**config.mk**
```make
export PLATFORM = ihp-sg13g2
export DESIGN_NAME = traffic_phase_scheduler
export DESIGN_NICKNAME = d
export VERILOG_FILES = /design/src/rtl/traffic_phase_scheduler.sv
export SDC_FILE = /design/constraint.sdc
export NUM_CORES = 1
export LEC_CHECK = 0
export BUFFER_PORTS_ARGS = -buffer_cell sg13g2_buf_4
export CAP_MARGIN = 20
export CELL_PAD_IN_SITES_DETAIL_PLACEMENT = 1
export CELL_PAD_IN_SITES_GLOBAL_PLACEMENT = 1
export CORE_MARGIN = 35
export CORE_UTILIZATION = 44
export DETAILED_ROUTE_END_ITERATION = 10
export PLACE_DENSITY_LB_ADDON = 0.1
export SLEW_MARGIN = 40
export SYNTH_ARGS = -nofsm -noshare
export SYNTH_HDL_FRONTEND = slang
export SYNTH_SLANG_ARGS = --single-unit
```
**constraint.sdc**
```tcl
create_clock -name clk -period 1.7 [get_ports clk]
set_input_delay 0.255 -clock clk [delete_from_list [all_inputs] [get_ports clk]]
set_output_delay 0.255 -clock clk [all_outputs]
set_load 0.01 [all_outputs]
```
**src/rtl/traffic_phase_scheduler.sv**
```systemverilog
// traffic_phase_scheduler
// Four-phase signal controller. Each phase runs GREEN -> YELLOW -> ALLRED; the next phase
// is picked round-robin from pending demand when GREEN ends. P0 (main through) is the rest
// phase and holds green while nothing else is requested. emerg forces and holds P0.
//
// Ports
//   clk        rising-edge clock
//   rst        synchronous active-high reset
//   req[3:0]   per-phase request: [0] main through, [1] main turn, [2] side road, [3] ped
//   emerg      emergency preemption (level)
//   M1/MT/M2/S lamp codes: 3'b100 red, 3'b010 yellow, 3'b001 green
//   walk       pedestrian walk (P3 GREEN)
//   ped_clear  pedestrian clearance (P3 YELLOW)
//   phase      current phase index
//   state      2'b00 GREEN, 2'b01 YELLOW, 2'b10 ALLRED
module traffic_phase_scheduler #(
   parameter int unsigned GREEN_MIN = 4,
   parameter int unsigned GREEN_MAX = 8,
   parameter int unsigned YELLOW_T  = 3,
   parameter int unsigned ALLRED_T  = 2
) (
   input  logic       clk,
   input  logic       rst,
   input  logic [3:0] req,
   input  logic       emerg,
   output logic [2:0] M1,
   output logic [2:0] MT,
   output logic [2:0] M2,
   output logic [2:0] S,
   output logic       walk,
   output logic       ped_clear,
   output logic [1:0] phase,
   output logic [1:0] state
);

   typedef enum logic [1:0] {
      StGreen  = 2'b00,
      StYellow = 2'b01,
      StAllred = 2'b10
   } state_e;

   localparam logic [2:0] LampRed    = 3'b100;
   localparam logic [2:0] LampYellow = 3'b010;
   localparam logic [2:0] LampGreen  = 3'b001;

   localparam logic [4:0] GreenMinM1  = 5'(GREEN_MIN - 1);
   localparam logic [4:0] GreenMaxM1  = 5'(GREEN_MAX - 1);
   localparam logic [4:0] YellowLast  = 5'(YELLOW_T - 1);
   localparam logic [4:0] AllredLast  = 5'(ALLRED_T - 1);

   state_e     state_q, state_d;
   logic [1:0] phase_q, phase_d;
   logic [1:0] next_q, next_d;
   logic [4:0] count_q, count_d;
   logic [3:0] pending_q, pending_d;

   logic [3:0] demand;
   logic       other_demand;
   logic [3:0] clr;
   logic [1:0] rr_sel;
   logic       rr_found;
   logic [1:0] idx;
   logic [1:0] green_phase;
   logic [3:0] gmask;  // {S, M2, MT, M1} lamps that are green in the current phase

   // P0 is always wanted while we are away from it, so non-rest phases always terminate.
   assign demand       = pending_q | {3'b000, (phase_q != 2'd0)};
   assign other_demand = |(demand & ~(4'b0001 << phase_q));

   always_comb begin : next_state
      state_d     = state_q;
      phase_d     = phase_q;
      next_d      = next_q;
      count_d     = count_q;
      clr         = 4'b0000;
      rr_sel      = phase_q;
      rr_found    = 1'b0;
      idx         = phase_q;
      green_phase = next_q;

      for (int k = 1; k < 4; k++) begin
         idx = phase_q + 2'(k);
         if (!rr_found && demand[idx]) begin
            rr_sel   = idx;
            rr_found = 1'b1;
         end
      end

      unique case (state_q)
         StGreen: begin
            if (emerg && (phase_q != 2'd0)) begin
               state_d = StYellow;
               next_d  = 2'd0;
               count_d = '0;
            end else if (!emerg && other_demand &&
                         (((count_q >= GreenMinM1) && !req[phase_q]) ||
                          (count_q == GreenMaxM1))) begin
               state_d = StYellow;
               next_d  = rr_sel;
               count_d = '0;
            end else if (count_q != GreenMaxM1) begin
               count_d = count_q + 5'd1;
            end
         end
         StYellow: begin
            if (emerg) next_d = 2'd0;
            if (count_q == YellowLast) begin
               state_d = StAllred;
               count_d = '0;
            end else begin
               count_d = count_q + 5'd1;
            end
         end
         StAllred: begin
            if (emerg) next_d = 2'd0;
            if (count_q == AllredLast) begin
               green_phase = emerg ? 2'd0 : next_q;
               state_d     = StGreen;
               phase_d     = green_phase;
               count_d     = '0;
               clr         = 4'b0001 << green_phase;
            end else begin
               count_d = count_q + 5'd1;
            end
         end
         default: begin
            state_d = StAllred;
            count_d = '0;
         end
      endcase

      // Clear beats a same-cycle request; a held request re-sets the bit one cycle later.
      pending_d = (pending_q | req) & ~clr;
   end

   always_ff @(posedge clk) begin
      if (rst) begin
         state_q   <= StAllred;
         phase_q   <= 2'd0;
         next_q    <= 2'd0;
         count_q   <= '0;
         pending_q <= '0;
      end else begin
         state_q   <= state_d;
         phase_q   <= phase_d;
         next_q    <= next_d;
         count_q   <= count_d;
         pending_q <= pending_d;
      end
   end

   always_comb begin : lamp_decode
      gmask     = 4'b0000;
      M1        = LampRed;
      MT        = LampRed;
      M2        = LampRed;
      S         = LampRed;
      walk      = 1'b0;
      ped_clear = 1'b0;

      unique case (phase_q)
         2'd0: gmask = 4'b0101;
         2'd1: gmask = 4'b0011;
         2'd2: gmask = 4'b1000;
         2'd3: gmask = 4'b0000;
         default: gmask = 4'b0000;
      endcase

      if (state_q == StGreen) begin
         M1   = gmask[0] ? LampGreen : LampRed;
         MT   = gmask[1] ? LampGreen : LampRed;
         M2   = gmask[2] ? LampGreen : LampRed;
         S    = gmask[3] ? LampGreen : LampRed;
         walk = (phase_q == 2'd3);
      end else if (state_q == StYellow) begin
         M1        = gmask[0] ? LampYellow : LampRed;
         MT        = gmask[1] ? LampYellow : LampRed;
         M2        = gmask[2] ? LampYellow : LampRed;
         S         = gmask[3] ? LampYellow : LampRed;
         ped_clear = (phase_q == 2'd3);
      end
   end

   assign phase = phase_q;
   assign state = state_q;

endmodule

```
==> After elaboration in Yosys (flattened, before gate mapping) <==
Cells that the tools add are included.
{ "op_classes": {"add_sub_neg": 4, "magnitude_cmp": 5, "eq_ne": 13, "shift": 2, "muxes": 50, "n_bitwise": 6, "reduce_logical": 20} }
{ "ops": {"columns": ["cell", "count"], "rows": [
  ["3-bit two-way mux", 16],
  ["5-bit two-way mux", 5],
  ["2-bit two-way mux", 10],
  ["4-bit case mux with 4 select lines", 1],
  ["5-bit case mux with 3 select lines", 1],
  ["2-bit by 3-bit less-than comparator with 1-bit output, second input constant", 4],
  ["1-bit two-way mux", 9],
  ["4-bit bitwise AND", 2],
  ["1-bit binary-select mux with 2-bit select", 4],
  ["4-bit two-way mux", 2],
  ["4-bit NOT", 2],
  ["1-bit by 2-bit << shifter with 4-bit output, first input constant", 2],
  ["2-bit == test, second input constant", 3],
  ["1-bit logical AND", 6],
  ["2-bit case mux with 3 select lines", 1],
  ["5-bit by 1-bit adder with 5-bit output, second input constant", 1],
  ["5-bit by 1-bit == test with 1-bit output, second input constant", 1],
  ["5-bit by 2-bit == test with 1-bit output, second input constant", 1],
  ["5-bit by 3-bit == test with 1-bit output, second input constant", 1],
  ["5-bit by 2-bit greater-or-equal comparator with 1-bit output, second input constant", 1],
  ["5-bit by 3-bit != test with 1-bit output, second input constant", 1],
  ["2-bit adder, second input constant", 2],
  ["2-bit by 1-bit == test with 1-bit output, second input constant", 2],
  ["1-bit zero test", 4],
  ["14 further kinds", 18]
]} }
{ "totals": {"regBits": 15, "inputBits": 7, "output_inout_bits": 18, "word_cells": 105} }

==> Longest topological paths before layout <==
Gate-level depths: netlist of run 1.
{ "depth": {"word_depth": 14, "ltp_mapped": 6, "ltp_nobuf": 5} }

==> Least setup slack after synthesis of run 1 <==
OpenSTA, ideal clock, no wires.
{ "synth_path": {"path_type": "reg2reg", "start": "register phase_q[0], in the netlist phase[0]", "end": "register count_q[3]", "setup_ps": 120, "t_arrival_ps": 1030, "required_ps": 1580, "setup_slack_ps": 550, "path_stages_with_launch": 7, "n_path_buf": 1, "synth_period_minus_slack_ps": 1150, "path_cell_list": "dfrbpq_1 > buf_8 > or2_1 > a221oi_1 > a22oi_1 > o21ai_1 > and4_1"} }
{ "synth_via": {"elab_chain_cells": 9, "word_cells_on_any_way": 18, "cone_classes": "eq/ne: 1; shift: 1; mux: 5; bitwise: 3; reduce/logical: 8"} }
{ "synth_rtl": {"columns": ["element", "line", "text"], "rows": [
  ["start, declared", "52", "logic [1:0] phase_q, phase_d;"],
  ["start signal, assigned", "145", "phase_q <= phase_d;"],
  ["2-bit nonzero test (tied with other cells)", "67, 91", null],
  ["4-bit by 1-bit OR with 4-bit output (tied with other cells)", "67", "assign demand = pending_q | {3'b000, (phase_q != 2'd0)};"],
  ["4-bit bitwise AND / 1-bit zero test (equally long branches)", "68, 96", null],
  ["4-bit OR reduction / 1-bit logical AND (equally long branches)", "68, 96", null],
  ["1-bit logical AND / 1-bit logical OR (equally long branches)", "95, 96", null],
  ["1-bit logical AND", "95", "end else if (!emerg && other_demand &&"],
  ["5-bit two-way mux", "95", null],
  ["5-bit two-way mux", "91", "if (emerg && (phase_q != 2'd0)) begin"],
  ["5-bit case mux with 3 select lines", "89", "unique case (state_q)"],
  ["end signal, assigned", "147", "count_q <= count_d;"],
  ["end, declared", "54", "logic [4:0] count_q, count_d;"]
]} }
Several ways; a longest one is shown, not always the timed one. The select of a mux whose other input is x is not followed.
A chain may end at the register's enable or synchronous reset.

==> Worst setup path in the final report of run 1 <==
{ "layout_path": {"start": "register state_q[1], in the netlist state[1]", "end": "output port MT[1]"} }
{ "layout_via": {"elab_chain_cells": 3, "word_cells_on_any_way": 4, "cone_classes": "eq/ne: 1; mux: 2; reduce/logical: 1"} }
{ "layout_rtl": {"columns": ["element", "line", "text"], "rows": [
  ["start, declared", "51", "state_e state_q, state_d;"],
  ["start signal, assigned", "138", "state_q <= StAllred;"],
  ["start signal, assigned", "144", "state_q <= state_d;"],
  ["2-bit by 1-bit == test with 1-bit output", "175", "end else if (state_q == StYellow) begin"],
  ["3-bit two-way mux", "175", null],
  ["3-bit two-way mux *", "169", "if (state_q == StGreen) begin"],
  ["end, declared", "27", "output logic [2:0] MT,"]
]} }
Mark *: on every way between the ends. The rest lies on a longest branch, timed or not.

==> results of run 1 <==
[flip-flops by register name (all words and copies together), names as in the netlist]
signal     count
pending_q      3
count_q        5
next_q         2
phase          2
state          2
[final timing paths]
kind | end
setup reg to reg | count_q[3]
hold / removal | phase[0]
setup / recovery | MT[1]
hold reg to reg | pending_q[3]
[layout make-up]
type                    instances  area [µm²]  area share [%]
clock buffers                   3        27.2            1.26
tie cells                      14         102            4.71
repair buffers                 29         385            17.8
flip-flops and latches         14         686            31.8
inverters                       8        43.5            2.02
multi-input cells              92         914            42.4
[routing by layer]
layer / global-route usage, % / vias up / wire length, µm / part of all wire [%]
Metal5: 0 / - / 0 / 0
Metal4: 0 / 0 / 81 / 1.9
Metal3: 5.98 / 18 / 2150 / 50
Metal2: 7.31 / 444 / 2100 / 48
Metal1: - / 498 / - / -
[power breakdown]
part / internal, µW / switching [µW]
sequential: 523 / 45.9
clock: 35.6 / 64.3
combinational: 194 / 263
[logic make-up (layout without fill, tap and decap cells)]
group,count (synthesis),after routing
buffers and inverters,13,40
and+or+nand+nor,57,57
other,1,14
muxes,1,1
DFF,14,14
xor gates and xnor gates,4,4
AOI/OAI and AO/OA,30,30
[through the flow]
stage | power, µW | area (µm²) | utilization [%]
detailed placement | 1030 | 2130 | 60.2
floorplan | 846 | 1810 | -
CTS | 1130 | 2160 | 61.0
finish | 1130 | 2160 | 61.0
global route | 1200 | 2160 | 61.0
global placement | 1010 | 2130 | 60.2
[cell usage after synthesis (all sizes together)]
library cell / count / share of area, %
xnor2: 2 / 1.7
nand2b: 5 / 2.6
and4: 1 / 0.84
nand4: 3 / 1.9
nand2: 9 / 3.8
a221oi: 5 / 4.2
nand3: 2 / 1.1
a21oi: 14 / 7.7
tiehi: 1 / 0.42
o21ai: 8 / 4.2
and3: 5 / 3.7
nor4: 1 / 0.63
or3: 1 / 0.74
or2: 2 / 1.1
xor2: 2 / 1.7
a22oi: 2 / 1.3
nor2b: 4 / 2.1
a21o: 1 / 0.74
dfrbpq: 14 / 40
nor3: 4 / 2.1
nor2: 16 / 6.8
inv: 8 / 2.5
mux4: 1 / 2.2
buf: 5 / 4.0
and2: 4 / 2.1
==> results_dict.tcl, run 1 <==
set metrics [dict create \
    whs_ns 0.233 \
    antenna_found_initial 0 \
    pre_cts_slack_ns 0.403 \
    cp_slowest_cell "dfrbpq_1" \
    final_layout_size_suffix_gt1_share_pct 18.1 \
    drt_iter0_drc 67 \
    crit_family "buffers and inverters" \
    endpoint_kind "output port" \
    die_area_um2 17600 \
    fin_nets 169 \
    tightest_slew_ns 0.290 \
    synth-xor-area-share_pct 3.38 \
    grt_pass1_wl_um 6640 \
    drc 0 \
    clock_sinks 14 \
    layout_setup_ws_ns 0.347 \
    crit_path_frequent_cell "nor2_1" \
    powerDensity_nw_per_um2 522 \
    area_delta_synth_final_pct 25.4 \
    fin_worst_skew_ns 0.00642 \
    finalHoldViolations 0 \
    grt_start_max_net_pins 9 \
    placement_rows 15 \
    grt_pass1_vias 987 \
    dp.cells 157 \
    netlist_instances 120 \
    critPathKind "reg2out" \
    start_kind "flop" \
    grt_overflow 0 \
    tns_ns 0 \
    wl_per_cell_um 27.1 \
    start_util_pct 48.6 \
    cts_made_buffers 3 \
    crit_path_start "state[1]" \
    drt-pass1-iter-count 4 \
    cts_tree "done" \
    cts.clk_slew.worst_paths_ns 0.08 \
    clk_path_buf_depth 2 \
    portBuffers 24 \
    cap_violations 0 \
    hp-class "in2reg" \
    hpwl_um 3660 \
    ys_seq_area_share_pct 39.9 \
    critPathArrivalTime_ns 1.10 \
    avgSynthCellArea_um2 14.3 \
    finalCritPeriodShare_pct 79.6 \
    drv_fanout 0 \
    path_depth 6 \
    taps 0 \
    p_leak_uw 0.0783 \
    final-setup-viol-count 0 \
    worst-path-max-fanout 7 \
    htree_levels 1 \
    grt_usage_pct 3.29 \
    syn_area_um2 1720 \
    worstReg2RegStart "phase[1]" \
    synth_mux_area_share_pct 2.22 \
    hold_path_startpoint "rst" \
    vias 960 \
    pin_count 25 \
    status "finished clean" \
    clock.fmax_mhz 739 \
    period_needed_ns 1.35 \
    postCtsSetupRepairBufs 0 \
    die_x_um 133 \
    worst_ep_required_time_ns 1.44 \
    num_antenna_cells 0 \
    clkLatencyLatePin_ns 0.17 \
    yosysUniqueCellTypes 28 \
    antenna_left 0 \
    routed_wl_um 4330 \
    rsz0062_at_grt "false" \
    ctsResizeCount 0 \
    hold_depth 2 \
    viasPerCell 6.00 \
    fin_cells 160 \
    max_stage_delay_ns 0.21 \
    fp.dieH_um 133 \
    cts_hold_buf 0 \
    slew_viol_final 0 \
    synth-simple-area-share_pct 29.4 \
    final_cell_mix "24 x buf_4, 16 x nor2_1, 14 x dfrbpq_1, 14 x tiehi, 13 x a21oi_1" \
    final.fill_count 264 \
    peakVddDrop_uv 4060 \
    crit_chain "buf_1, nor2_1, inv_1, nor2_1, and2_1, buf_4" \
    synth_comb_area_leader "simple AND/OR/NAND/NOR gates" \
    crit_buf_inv 3 \
    ys_seq_elements 14 \
    relSlewSlack_pct 88.4 \
    globalplace.congestion 0.531 \
    synth_compound_area_share_pct 18.1 \
    ys_warn_count 1 \
    worstRegToRegCells 6 \
    cts_root_buf "buf_2" \
    mostFrequentLayoutCell "buf_4" \
    reg2reg_setup_slack_ns 0.38 \
    core_area_um2 3540 \
]
Note: power is estimated with default switching activity, not from simulation.
==> inputs of run 2 (changes only) <==
--- a/config.mk
+++ b/config.mk
@@ -10,7 +10,7 @@
 export CELL_PAD_IN_SITES_DETAIL_PLACEMENT = 1
 export CELL_PAD_IN_SITES_GLOBAL_PLACEMENT = 1
 export CORE_MARGIN = 35
-export CORE_UTILIZATION = 44
+export CORE_UTILIZATION = 41
 export DETAILED_ROUTE_END_ITERATION = 10
 export PLACE_DENSITY_LB_ADDON = 0.1
 export SLEW_MARGIN = 40
==> constraint.sdc (replaced) <==
create_clock -name clk -period 1.4 [get_ports clk]
set_input_delay 0.21 -clock clk [delete_from_list [all_inputs] [get_ports clk]]
set_output_delay 0.21 -clock clk [all_outputs]
set_load 0.01 [all_outputs]
==> results_dict.tcl, run 2 (synthesis gave the netlist of run 1 again) <==
set metrics [dict create \
    grt_overflow 0 \
    endpoint_kind "output port" \
    final.fill_count 291 \
    grt_usage_pct 3.29 \
    finalCritPeriodShare_pct 91.7 \
    die_x_um 135 \
    viasPerCell 5.98 \
    num_antenna_cells 0 \
    wl_per_cell_um 27.5 \
    tns_ns 0 \
    area_delta_synth_final_pct 25.9 \
    core_area_um2 3890 \
    grt_start_max_net_pins 9 \
    drc 0 \
    finalInstanceArea_um2 2170 \
    pre_cts_slack_ns 0.175 \
    drt-pass1-iter-count 4 \
    hpwl_um 3710 \
    final_cell_mix "24 x buf_4, 16 x nor2_1, 14 x dfrbpq_1, 14 x tiehi, 13 x a21oi_1" \
    fin_worst_skew_ns 0.00567 \
    critPathArrivalTime_ns 1.07 \
    pin_count 25 \
    start_util_pct 44.2 \
    finalHoldViolations 0 \
    grt_pass1_wl_um 6600 \
    clock_sinks 14 \
    globalplace.congestion 0.523 \
    clk_path_buf_depth 2 \
    status "finished clean" \
    antenna_left 0 \
    relSlewSlack_pct 87.5 \
    place_area_um2 2140 \
    fin_nets 170 \
    tightest_slew_ns 0.315 \
    fp.dieH_um 135 \
    drt_iter0_drc 37 \
    vias 962 \
    antenna_found_initial 0 \
    layout_setup_ws_ns 0.116 \
    clock.fmax_mhz 779 \
    postCtsSetupRepairBufs 0 \
    routed_wl_um 4430 \
    final_layout_size_suffix_gt1_share_pct 18.6 \
    slew_viol_final 0 \
    peakVddDrop_uv 4720 \
    cts_tree "done" \
    drv_fanout 0 \
    mostFrequentLayoutCell "buf_4" \
    taps 0 \
    critPathKind "reg2out" \
    htree_levels 1 \
    die_area_um2 18200 \
    largestRegisters "count_q x5, pending_q x3" \
    placement_rows 16 \
    grt_pass1_vias 1023 \
    cts_made_buffers 3 \
    cap_violations 0 \
    clkLatencyLatePin_ns 0.18 \
    portBuffers 24 \
    final-setup-viol-count 0 \
    p_leak_uw 0.102 \
    period_needed_ns 1.28 \
    cts_root_buf "buf_2" \
    largest_reg_flops 5 \
    rsz0062_at_grt "false" \
    start_kind "flop" \
    powerDensity_nw_per_um2 632 \
    worst_ep_required_time_ns 1.19 \
    cts.clk_slew.worst_paths_ns 0.08 \
    top_register "count_q" \
    worst-path-max-fanout 6 \
    hp-class "in2reg" \
]
==> run 2: through the flow <==
stage                     hold WS [ns]  power [µW]  std cells  utilization (%)
after floorplan                  0.260        1030        133                -
after global placement           0.281        1240        158             54.9
after detailed placement         0.280        1250        158             54.9
after CTS                        0.175        1380        161             55.6
after global routing             0.163        1450        161             55.7
final                            0.184        1370        161             55.7
==> run 2: timing repair <==
action                                  CTS  global route
hold buffers                              0             0
endpoints found under the setup margin    0             2
resized for setup                         0             1
==> run 2: worst paths after layout <==
path | startpoint | to | slack, ns | cells after the start
max | state[1] | MT[0] | 0.12 | 6
min | rst | phase[0] | 0.18 | 2
max reg2reg | phase[0] | count_q[3] | 0.12 | 5
min reg2reg | next_q[1] | pending_q[3] | 0.32 | 1
==> run 2: per-layer routing <==
metal	share of wire (%)	global-route usage (%)	up-vias	wire, µm
Metal5	0	0	-	0
Metal4	0.88	0	0	39
Metal3	48	5.70	8	2140
Metal2	51	7.63	453	2240
Metal1	-	-	501	-
==> run 2: report_power, final <==
part           internal [µW]  total [µW]  switching [µW]
registers                635         692            56.7
logic                    239         554             315
clock network           43.3         124            80.3
==> run 2: area by class of cell <==
cell class	count	area, µm²	area share [%]
flip-flops and latches	14	686	31.7
clock buffers	3	27.2	1.26
repair buffers	30	394	18.2
tie cells	14	102	4.69
inverters	8	43.5	2.01
multi-input cells	92	914	42.2
==> run 2: critical path: stages, from the launching register on <==
cell      delay (ns)
dfrbpq_1        0.23
buf_2           0.13
nor2_1          0.11
inv_1           0.11
nor2_1          0.11
and2_1          0.11
buf_4           0.09
==> inputs of run 3 (changes only) <==
--- a/config.mk
+++ b/config.mk
@@ -9,8 +9,9 @@
 export CAP_MARGIN = 20
 export CELL_PAD_IN_SITES_DETAIL_PLACEMENT = 1
 export CELL_PAD_IN_SITES_GLOBAL_PLACEMENT = 1
-export CORE_MARGIN = 35
-export CORE_UTILIZATION = 41
+export CORE_ASPECT_RATIO = 0.75
+export CORE_MARGIN = 20
+export CORE_UTILIZATION = 25
 export DETAILED_ROUTE_END_ITERATION = 10
 export PLACE_DENSITY_LB_ADDON = 0.1
 export SLEW_MARGIN = 40
==> results_dict.tcl, run 3 (synthesis gave the netlist of run 1 again) <==
set metrics [dict create \
    grt_usage_pct 3.70 \
    slew_viol_final 0 \
    crit_buf_inv 0 \
    max_stage_delay_ns 0.24 \
    grt_start_max_net_pins 9 \
    post-route-util_pct 33.8 \
    worst_ep_required_time_ns 1.46 \
    postCtsSetupRepairBufs 0 \
    finalCritPeriodShare_pct 92.2 \
    drc 0 \
    final_layout_size_suffix_gt1_share_pct 19.8 \
    hp-class "in2reg" \
    final.fill_count 484 \
    status "finished clean" \
    fin_nets 171 \
    core_area_um2 6500 \
    period_needed_ns 1.29 \
    wl_metal4_um 28 \
    grt_overflow 0 \
    clock.fmax_mhz 775 \
    htree_levels 1 \
    rsz0062_at_grt "false" \
    cp_slowest_cell "a22oi_1" \
    portBuffers 24 \
    start_util_pct 26.5 \
    clkLatencyLatePin_ns 0.18 \
    fp.dieH_um 112 \
    seqCellArea_um2 686 \
    wl_metal2_um 1980 \
    dp.cells 159 \
    cts.clk_slew.worst_paths_ns 0.06 \
    p_leak_uw 0.266 \
    crit_chain "or2_1, a221oi_1, a22oi_1, o21ai_1, and4_1" \
    cap_violations 0 \
    crit_family "compound AO/OA/AOI/OAI gates" \
    num_antenna_cells 0 \
    clock_sinks 14 \
    endpoint_kind "flop" \
    mostFrequentLayoutCell "buf_4" \
    pin_count 25 \
    die_x_um 136 \
    largest_reg_flops 5 \
    peakVddDrop_uv 2190 \
    area_delta_synth_final_pct 27.5 \
    critPathArrivalTime_ns 1.35 \
    drv_fanout 0 \
    start_kind "flop" \
    layout_setup_ws_ns 0.109 \
    grt_pass1_wl_um 6180 \
    cts_tree "done" \
    fin_worst_skew_ns 0.00575 \
    drt-pass1-iter-count 4 \
    cts_root_buf "buf_4" \
    antenna_found_initial 0 \
    wl_metal3_um 1970 \
    pre_cts_slack_ns 0.128 \
    antenna_left 0 \
    powerDensity_nw_per_um2 640 \
    placement_rows 18 \
    globalplace.congestion 0.552 \
    viasPerCell 5.74 \
    whs_ns 0.198 \
    worst-path-max-fanout 7 \
    grt_pass1_vias 994 \
    die_area_um2 15200 \
    multiInputGateArea_um2 914 \
    cts_made_buffers 3 \
    hpwl_um 3320 \
    critPathKind "reg2reg" \
    top_register "count_q" \
    taps 0 \
    finalHoldViolations 0 \
    tns_ns 0 \
    tightest_slew_ns 0.293 \
    vias 930 \
    wl_per_cell_um 24.5 \
    final-setup-viol-count 0 \
    clk_path_buf_depth 2 \
    fin_cells 162 \
    drt_iter0_drc 32 \
    final_cell_mix "27 x buf_4, 16 x nor2_1, 14 x dfrbpq_1, 14 x tiehi, 13 x a21oi_1" \
    cts_hold_buf 0 \
    largestRegisters "count_q x5, pending_q x3" \
    routed_wl_um 3980 \
    relSlewSlack_pct 88.3 \
]
run 3: timing repair:
item,in CTS,in global routing
resized for setup,0,3
endpoints found under the hold margin,0,0
endpoints found under the setup margin,0,4
run 3: layout make-up:
type / count / share of cell area [%]
Multi-Input combinational cell: 92 / 41.7
Sequential cell: 14 / 31.3
Timing Repair Buffer: 31 / 18.4
Tie cell: 14 / 4.63
Inverter: 8 / 2.07
Clock buffer: 3 / 1.99
run 3: routing by layer:
metal	global-route usage (%)	vias to the layer above	share of wire, %
Metal2	8.44	425	50
Metal3	6.54	4	49
Metal5	0	-	0
Metal1	-	501	-
Metal4	0	0	0.70
run 3: power breakdown:
part	switching, µW	internal [µW]	total [µW]
Combinational	303	244	547
Clock	88.4	79.4	168
Sequential	51.0	639	690
run 3: final timing paths:
path / startpoint / endpoint / cells past startpoint / slack [ns]
max: phase[1] / count_q[3] / 5 / 0.11
min: rst / phase[0] / 2 / 0.20
max reg2reg: phase[1] / count_q[3] / 5 / 0.11
min reg2reg: next_q[1] / next_q[1] / 2 / 0.32
run 3: metrics by stage:
| step | cell area, µm² | power, µW |
|---|---|---|
| 6_report | 2190 | 1400 |
| 5_1_grt | 2190 | 1490 |
| 3_5_place_dp | 2140 | 1250 |
| 4_1_cts | 2190 | 1420 |
| 2_1_floorplan | 1810 | 1030 |
| 3_3_place_gp | 2140 | 1250 |
